### config.mk
export PLATFORM = asap7
export DESIGN_NAME = irq_controller
export DESIGN_NICKNAME = d
export VERILOG_FILES = /design/src/rtl/irq_controller.sv
export SDC_FILE = /design/constraint.sdc
export NUM_CORES = 1
export LEC_CHECK = 0
export ABC_AREA = 1
export BUFFER_PORTS_ARGS = -buffer_cell BUFx2_ASAP7_75t_R
export CORE_AREA = 1 1 7 7.2
export CORNER = WC
export DETAILED_ROUTE_END_ITERATION = 10
export DIE_AREA = 0 0 8 8.2
export PLACE_DENSITY = 0.8
export RECOVER_POWER = 25
export SETUP_SLACK_MARGIN = 20.0
export SKIP_LAST_GASP = 1
export SLEW_MARGIN = 20
export SYNTH_ARGS = -nofsm -noshare
export SYNTH_HDL_FRONTEND = slang
export SYNTH_SLANG_ARGS = --single-unit
export TNS_END_PERCENT = 50
### constraint.sdc
# times in ps, capacitances in fF
create_clock -name CLK -period 320 [get_ports CLK]
set_input_delay 16 -clock CLK [delete_from_list [all_inputs] [get_ports CLK]]
set_output_delay 16 -clock CLK [all_outputs]
set_load 10 [all_outputs]
### src/rtl/irq_controller.sv
// Interrupt flag (IF) / enable (IE) block for the SM83 core.
// It latches request edges, raises IF & IE to the core and clears IF bits on one-hot acks.
module irq_controller #(
  parameter int unsigned NUM_IRQ = 5,
  parameter logic [15:0] IF_ADDR = 16'hFF0F,
  parameter logic [15:0] IE_ADDR = 16'hFFFF
) (
  input  logic               CLK,
  input  logic               nSYNC_RES,
  input  logic [15:0]        A,
  input  logic [7:0]         D_IN,
  output logic [7:0]         D_OUT,
  input  logic               RD,
  input  logic               WR,
  input  logic [NUM_IRQ-1:0] IRQ_REQ,
  output logic [7:0]         CPU_IRQ_TRIG,
  input  logic [7:0]         CPU_IRQ_ACK
);

  logic [NUM_IRQ-1:0] if_q, if_d;
  logic [NUM_IRQ-1:0] req_prev_q, req_prev_d;
  logic [NUM_IRQ-1:0] irq_edge;
  logic [7:0]         ie_q, ie_d;
  logic               if_wr, ie_wr;
  logic               unused_ack;

  // Ack bits at or above NUM_IRQ have no flag behind them.
  assign unused_ack = ^CPU_IRQ_ACK;

  always_comb begin
    if_wr      = WR & (A == IF_ADDR);
    ie_wr      = WR & (A == IE_ADDR);
    irq_edge   = IRQ_REQ & ~req_prev_q;
    req_prev_d = IRQ_REQ;
    if_d       = if_q;
    // A new request edge outranks a CPU write, which outranks an ack.
    for (int i = 0; i < int'(NUM_IRQ); i++) begin
      if (irq_edge[i]) begin
        if_d[i] = 1'b1;
      end else if (if_wr) begin
        if_d[i] = D_IN[i];
      end else if (CPU_IRQ_ACK[i]) begin
        if_d[i] = 1'b0;
      end
    end
    ie_d = ie_wr ? D_IN : ie_q;
  end

  always_ff @(posedge CLK) begin
    if (!nSYNC_RES) begin
      if_q       <= '0;
      ie_q       <= '0;
      req_prev_q <= IRQ_REQ;  // lines already high at release must not look like edges
    end else begin
      if_q       <= if_d;
      ie_q       <= ie_d;
      req_prev_q <= req_prev_d;
    end
  end

  always_comb begin
    CPU_IRQ_TRIG                = '0;
    CPU_IRQ_TRIG[NUM_IRQ-1:0]   = if_q & ie_q[NUM_IRQ-1:0];
    D_OUT                       = 8'hFF;
    if (RD && (A == IF_ADDR)) begin
      D_OUT[NUM_IRQ-1:0] = if_q;
    end else if (RD && (A == IE_ADDR)) begin
      D_OUT = ie_q;
    end
  end

endmodule
======== Yosys cells after proc, flatten, opt, wreduce, memory -nomap -nowiden ========
Index checks and enable logic that the tools add are counted.
storage, ports and cells
  bits in registers ....................... 18
  logic and storage cells ................. 39
  output and inout bits ................... 16
cells by class
  multiplexer cells ....................... 18
  equality and inequality tests ........... 2
  reductions and logical operators ........ 7
  bitwise logic cells ..................... 5
operators by type and width
  operator                number
  $eq A16 B16 Y1 const B  2
  $mux W1                 15
  $reduce_bool A3 Y1      5
  $and A5 B5 Y5           2
  $mux W8                 1
  $mux W5                 1
  $not A5 Y5              1
  $mux W3                 1
  $and A1 B1 Y1           2
  $logic_and A1 B1 Y1     2

======== Longest topological paths before layout ========
Gate-level depths: netlist of the first run.
  depth in word-level cells ............... 4
  mapped depth ............................ 8
  gate-level depth less buffers ........... 7

======== Least setup slack after synthesis of the first run ========
No wires, ideal clock.
  path type ............................... input port to output port
  start point ............................. input port A[1]
  end point ............................... output port D_OUT[0]
  arrival ................................. 246.5 ps
  buffers on the path ..................... 0
  data required time ...................... 304.0 ps
  path slack .............................. 57.5 ps
  stages .................................. 6
  cell sequence ........................... NAND2x1 > NOR2x1 > NAND2x2 > NOR2x2 > AND2x2 > AOI22x1
between the ends
  word-level cells in the longest chain between the ends .. 4
  elaborated cells between the ends (all ways) .. 6
  classes of those cells .................. eq/ne (2); mux (2); reduce/logical (2)
ends and longest elaborated chain
  element              RTL line  source
  from (decl)          10        input logic [15:0] A,
  $eq A16 B16 Y1       67        end else if (RD && (A == IE_ADDR)) begin
  $logic_and A1 B1 Y1  67
  $mux W8              67
  $mux W5 *            65        if (RD && (A == IF_ADDR)) begin
  to (decl)            12        output logic [7:0] D_OUT,
Every way passes the cells marked *; elsewhere a longest branch is shown, timed or not.

======== Final worst setup path of the first run ========
  start point ............................. register ie_q[4]
  end point ............................... output port D_OUT[4]
between the ends
  word-level cells in the longest chain between the ends .. 2
ends and longest elaborated chain
  element                 RTL line  source
  from (decl)             23        logic [7:0] ie_q, ie_d;
  from (signal assigned)  56        ie_q <= ie_d;
  $mux W8                 67
  $mux W5                 65
No other way between the ends.

==> results.yml, run 1 <==
worst_setup_path:
  worstPathArrival_ps: 278
  worstPathBufferInverterCount: 1
  timing.critical_path.fanout_max: 3
  worstSetupPathType: "flip-flop to primary output"
  slowest_delay_ps: 99
  critical-path-top-delay-family: "flip-flops"
  slowest_stage: "DFFHQNx1_ASAP7_75t_R"
  cp-startpoint: "ie_q[4]"
  path_cells: "OA21x2 > AOI22x1 > BUFx3"
  timing.critical_path.from_type: "flip-flop"
  reg2reg_from: "if_q[0]"
  critPathCaptureType: "primary output"
  required_ps: 304
timing:
  worst_slew_margin_rel_pct: 64.72
  setup_violating_endpoint_count_in_the_final_report: 0
  final_slew_violations: 0
  period_needed_ps: 294.0
  worst_clock_skew_ps: 4.960
  setup_repair_after_global_routing_missed_its_margin: "true"
  final.period_utilization_pct: 91.86
  slew_worst_pin_ps: 112.9
  max_freq_mhz: 3402
  finalHoldViolCount: 0
  finalHoldWorstSlack_ps: 6.949
  setup_total_negative_slack_ps: 0
cts:
  clk-insertion-delay-late_ps: 64
  cts_num_sinks: 18
  tritoncts: "built"
  h_tree_level_count: 1
  cts_made_buffers: 3
  clockBufferDepth: 2
  clk_pin_slew_worst_paths_ps: 48
  root_buffer: "BUFx2_ASAP7_75t_R"
detailed_routing:
  ant_nets: 0
  detailroute.via_count: 1271
  drtPass1Iterations: 2
  route.m4.wl_um: 24
  detailedRoute.firstIterationViolations: 25
  post_drt_via_cell_ratio: 5.209
  avgRoutedWirePerCell_um: 1.311
  drc: 0
  dr_wl_m3_um: 151
  finalWirelength_um: 320
  routedLengthm2_um: 113
final_layout:
  antennaDiodeCount: 0
  area_delta_synth_final_pct: 44.15
  finish.instance_area_um2: 23.52
  num-nets-final: 242
  finalNonFillerCells: 244
  nFillCells: 177
  share_of_cells_above_drive_strength_1_pct: 61.00
  commonest_cells_after_routing_fill_and_taps_aside: "BUFx2_ASAP7_75t_R, DFFHQNx1_ASAP7_75t_R, NOR2x1_ASAP7_75t_R, AND2x2_ASAP7_75t_R, NAND2x1_ASAP7_75t_R"
  layout_commonest_cell: "BUFx2_ASAP7_75t_R"
  final_core_util_pct: 66.65
die:
  die_area_um2: 65.60
  die_w_um: 8
  ioPinCount: 57
  die_h_um: 8.200
  rows: 22
  design.core.area_um2: 35.28
  initial_utilization_pct: 46.24
global_routing:
  grt_most_used_layer: "M3"
  global_route_wire_length_before_repair_um: 570
  grtUsagem2_pct: 12.99
  grtUsagem3_pct: 13.29
  m4_usage_pct: 1.904
  grt-ovfl-total: 0
  pin_count_of_the_biggest_net_entering_global_routing: 17
  first_global_vias: 1343
  globalRouteTotalUtil_pct: 6.542
min_path:
  min_path_type: "primary input to flip-flop"
  hold_path.startpoint: "D_IN[5]"
synthesis:
  post_synth_num_cell_types: 19
  synth_warnings: 1
  syn_area_um2: 16.32
  ys_seq_elements: 18
  synth_instances: 119
  synth.yosys.seq_area_share_pct: 32.17
  avgSynthCellArea_um2: 0.1371
power_and_ir_drop:
  power.share.combinational_pct: 22.8
  sequentialPowerShare_pct: 51.1
  p_int_uw: 76.83
  power_density_nw_per_um2: 4508
  worst_ir_drop_vdd_mv: 2.491
  total_leakage_power_nw: 286.0
  p_sw_uw: 28.90
  clock_power_share_pct: 26.1
  netSwitchingFraction_pct: 27.26
place:
  buffer_ports.inserted: 50
  dp_hpwl_um: 254.2
  dpl-instance-area_um2: 20.73
  dp_cells: 210
  gpl.final_weighted_congestion: 0.4736
outcome:
  outcome: "finished, final reports clean"
run:
  maxCapViolCount: 0
metal layers:
layer | vias up | share of wire, %
M1 | 539 | -
M3 | 71 | 47
M2 | 632 | 35
M7 | - | 0
M5 | 0 | 9.7
M6 | 0 | 0
M4 | 29 | 7.5
final cells by class:
class / instances / area [µm²] / area share [%]
multi-input cells: 93 / 10.40 / 44.20
repair buffers: 80 / 6.036 / 25.67
flip-flops and latches: 18 / 5.249 / 22.32
well taps: 44 / 1.283 / 5.456
clock buffers: 4 / 0.3353 / 1.426
tie cells: 3 / 0.1312 / 0.5580
inverters: 2 / 0.08748 / 0.3720
worst paths after layout:
path,to,slack (ps),depth (start not counted)
worst max register to register,if_q[0],98,4
worst min register to register,ie_q[7],106,2
worst min-delay path,ie_q[5],7,4
worst max-delay path,D_OUT[4],26,3
cell families after synthesis:
kind of cell | count (synthesis) | share of synthesized area, %
and+or+nand+nor | 69 | 45.40
AOI/OAI and AO/OA | 24 | 17.96
DFF | 18 | 32.17
buffers and inverters | 7 | 4.200
other | 1 | 0.2681
power groups by stage:
| stage | clock network (mW) | registers, mW | logic [mW] |
|---|---|---|---|
| final | 0.0277 | 0.0542 | 0.0241 |
| after global routing | 0.0296 | 0.0543 | 0.0253 |
| after CTS | 0.0289 | 0.0542 | 0.0240 |
| after detailed placement | 0 | 0.0563 | 0.0193 |
| after global placement | 0 | 0.0563 | 0.0190 |
| after floorplan | 0 | 0.0562 | 0.0111 |
synthesized netlist by cell type:
library cell	instances	area [µm²]
NAND2x1_ASAP7_75t_R	14	1.225
BUFx12f_ASAP7_75t_R	1	0.2624
AOI21x1_ASAP7_75t_R	10	1.166
BUFx2_ASAP7_75t_R	3	0.2187
AND2x4_ASAP7_75t_R	2	0.2916
AND2x2_ASAP7_75t_R	16	1.400
BUFx5_ASAP7_75t_R	1	0.1166
NOR2x2_ASAP7_75t_R	11	1.604
OAI21x1_ASAP7_75t_R	8	0.9331
TIELOx1_ASAP7_75t_R	1	0.04374
INVx1_ASAP7_75t_R	2	0.08748
AOI22x1_ASAP7_75t_R	5	0.7290
OA21x2_ASAP7_75t_R	1	0.1021
DFFHQNx1_ASAP7_75t_R	18	5.249
NAND2x2_ASAP7_75t_R	8	1.166
NAND3x1_ASAP7_75t_R	1	0.1604
NOR2x1_ASAP7_75t_R	15	1.312
AND3x1_ASAP7_75t_R	1	0.08748
NOR3x1_ASAP7_75t_R	1	0.1604
registers in the layout (all words and copies together) (netlist names):
name        cells
req_prev_q      5
ie_q            8
if_q            5
metrics by stage:
step / power (mW) / setup slack [ps]
after floorplan: 0.06729 / 57.50
after global placement: 0.07531 / 10.91
after detailed placement: 0.07562 / 8.055
after CTS: 0.1071 / 9.789
after global routing: 0.1092 / 15.38
final: 0.1060 / 26.05
worst min-delay path, cell delays in order:
cell                 delay (ps)
BUFx2_ASAP7_75t_R            23
BUFx2_ASAP7_75t_R            27
OAI21x1_ASAP7_75t_R          19
NOR2x2_ASAP7_75t_R           14
timing repair:
item	in CTS	in global routing
endpoints found under the setup margin	8	8
setup buffers	0	0
hold buffers	30	0
gates resized for setup	6	6
hold endpoints to repair	18	0
gates cloned	0	0
(Power assumes the default switching activity.)
==> inputs of run 2 (changes only) <==
--- a/config.mk
+++ b/config.mk
@@ -6,12 +6,12 @@
 export NUM_CORES = 1
 export LEC_CHECK = 0
 export ABC_AREA = 1
-export BUFFER_PORTS_ARGS = -buffer_cell BUFx2_ASAP7_75t_R
-export CORE_AREA = 1 1 7 7.2
+export CORE_AREA = 1 1 6.9 7.1
 export CORNER = WC
 export DETAILED_ROUTE_END_ITERATION = 10
-export DIE_AREA = 0 0 8 8.2
-export PLACE_DENSITY = 0.8
+export DIE_AREA = 0 0 7.9 8.1
+export DONT_BUFFER_PORTS = 1
+export PLACE_DENSITY = 0.67
 export RECOVER_POWER = 25
 export SETUP_SLACK_MARGIN = 20.0
 export SKIP_LAST_GASP = 1
==> run 2 against run 1 <==
  * Final cell count is 4.5% lower
  * Combinational power is 15% lower
  * Hold slack worse by 4.8 ps
  * Highest routed layer unchanged
  * Largest power group unchanged
  * Power is 2.7% lower
  * Clock power is 3% higher
==> results.yml, run 2 (synthesis gave the netlist of run 1 again) <==
global_routing:
  m4_usage_pct: 3.970
  first_global_vias: 1300
  pin_count_of_the_biggest_net_entering_global_routing: 17
  grtUsagem2_pct: 11.57
  global_route_wire_length_before_repair_um: 530
  globalRouteTotalUtil_pct: 6.633
  grtUsagem3_pct: 13.01
  grt-ovfl-total: 0
  grt_most_used_layer: "M3"
die:
  ioPinCount: 57
  die_h_um: 8.100
  rows: 22
  design.core.area_um2: 34.64
  die_area_um2: 63.99
  initial_utilization_pct: 47.10
  die_w_um: 7.900
worst_setup_path:
  ff2ff_setup_slack_ps: 49
  reg2reg_from: "if_q[3]"
  worstReg2RegEnd: "if_q[3]"
  required_ps: 304
  timing.reg2reg.worst_path_depth: 6
  worstSetupPathType: "flip-flop to primary output"
  critPathCaptureType: "primary output"
  timing.critical_path.from_type: "flip-flop"
  timing.critical_path.fanout_max: 2
  worstPathArrival_ps: 276
place:
  place_worst_setup_slack_ps: 51.10
  gpl.final_weighted_congestion: 0.5032
  buffer_ports.inserted: 0
  dp_hpwl_um: 243.7
timing:
  setup_total_negative_slack_ps: 0
  worst_clock_skew_ps: 6.783
  max_freq_mhz: 3423
  finalHoldViolCount: 0
  period_needed_ps: 292.2
  final.period_utilization_pct: 91.31
  worst_slew_margin_rel_pct: 31.85
  setup_violating_endpoint_count_in_the_final_report: 0
  final_slew_violations: 0
  setup_repair_after_global_routing_missed_its_margin: "false"
  slew_worst_pin_ps: 218.1
  timing.final.ws_setup_ps: 27.82
final_layout:
  final_core_util_pct: 65.03
  commonest_cells_after_routing_fill_and_taps_aside: "BUFx2_ASAP7_75t_R, DFFHQNx1_ASAP7_75t_R, AND2x2_ASAP7_75t_R"
  largestRegisters: "ie_q: 8 flops, if_q: 5 flops, req_prev_q: 5 flops"
  layout_commonest_cell: "BUFx2_ASAP7_75t_R"
  largest-register: "ie_q"
  num-nets-final: 231
  area_delta_synth_final_pct: 38.07
  largest_reg_flops: 8
  antennaDiodeCount: 0
  share_of_cells_above_drive_strength_1_pct: 58.20
detailed_routing:
  finalWirelength_um: 325
  detailedRoute.firstIterationViolations: 2
  drc: 0
  detailroute.via_count: 1228
  ant_nets: 0
  drtPass1Iterations: 2
  avgRoutedWirePerCell_um: 1.395
  post_drt_via_cell_ratio: 5.270
min_path:
  min_path_type: "primary input to flip-flop"
  hold_depth: 4
  hold_path.startpoint: "D_IN[0]"
  worstHoldEndpoint: "ie_q[0]"
cts:
  clk-insertion-delay-late_ps: 69
  clk_pin_slew_worst_paths_ps: 51
  root_buffer: "BUFx2_ASAP7_75t_R"
  clockBufferDepth: 2
  cts_made_buffers: 3
  h_tree_level_count: 1
  tritoncts: "built"
  cts_num_sinks: 18
power_and_ir_drop:
  power_density_nw_per_um2: 4581
  worst_ir_drop_vdd_mv: 5.168
  fin_total_pwr_uw: 103.2
  total_leakage_power_nw: 276.3
run:
  maxCapViolCount: 0
outcome:
  outcome: "finished, final reports clean"
-- run 2: cell count changes in the layout (fill, tap and decap cells not counted), sizes merged --
cell,before,now
BUF,84,73
-- run 2: power by group --
group	internal [mW]	switching, mW	total [mW]
Clock	0.0120	0.0165	0.0285
Sequential	0.0529	0.00120	0.0542
Combinational	0.0103	0.00998	0.0205
Total	0.0752	0.0277	0.103
-- run 2: per-layer routing --
| layer | up-vias | wire length (µm) |
|---|---|---|
| M5 | 0 | 35 |
| M1 | 517 | - |
| M6 | 0 | 0 |
| M7 | - | 0 |
| M2 | 602 | 102 |
| M4 | 37 | 35 |
| M3 | 72 | 152 |
-- run 2: through the flow --
stage               instances  hold WS, ps  instance area [µm²]
global route              233       0.7747                22.53
CTS                       232        2.555                22.50
global placement          168      0.04461                17.79
detailed placement        168      0.04606                17.79
floorplan                 121     -0.02250                16.40
finish                    233        2.119                22.53
-- run 2: critical path, stage by stage, from the launching register on --
cell and delay, ps:
DFFHQNx1_ASAP7_75t_R 92, BUFx3_ASAP7_75t_R 37, NOR2x1_ASAP7_75t_R 77
-- run 2: worst max path at each step --
stage                        from               to  slack, ps  cells past startpoint
after CTS                 ie_q[4]         D_OUT[4]         23                      3
after floorplan              A[1]         D_OUT[0]         57                      6
after detailed placement     A[1]         D_OUT[4]         51                      7
final                     ie_q[4]  CPU_IRQ_TRIG[4]         28                      2
after global placement       A[1]         D_OUT[3]         53                      7
after global routing      ie_q[4]  CPU_IRQ_TRIG[4]         21                      2
-- run 2: layout make-up --
| class | instances | area [µm²] |
|---|---|---|
| tap | 44 | 1.283 |
| multi-input combinational | 93 | 10.28 |
| sequential | 18 | 5.249 |
| clock buffer | 4 | 0.3353 |
| tie | 3 | 0.1312 |
| inverter | 2 | 0.08748 |
| timing repair buffer | 69 | 5.161 |
| fill | 197 | 12.12 |
-- run 2: repair_timing --
| item | in CTS | in global routing |
|---|---|---|
| hold buffers | 60 | 0 |
| hold endpoints to repair | 18 | 0 |
| endpoints found under the setup margin | 0 | 1 |
| setup buffers | 0 | 1 |
| gates resized for setup | 0 | 0 |
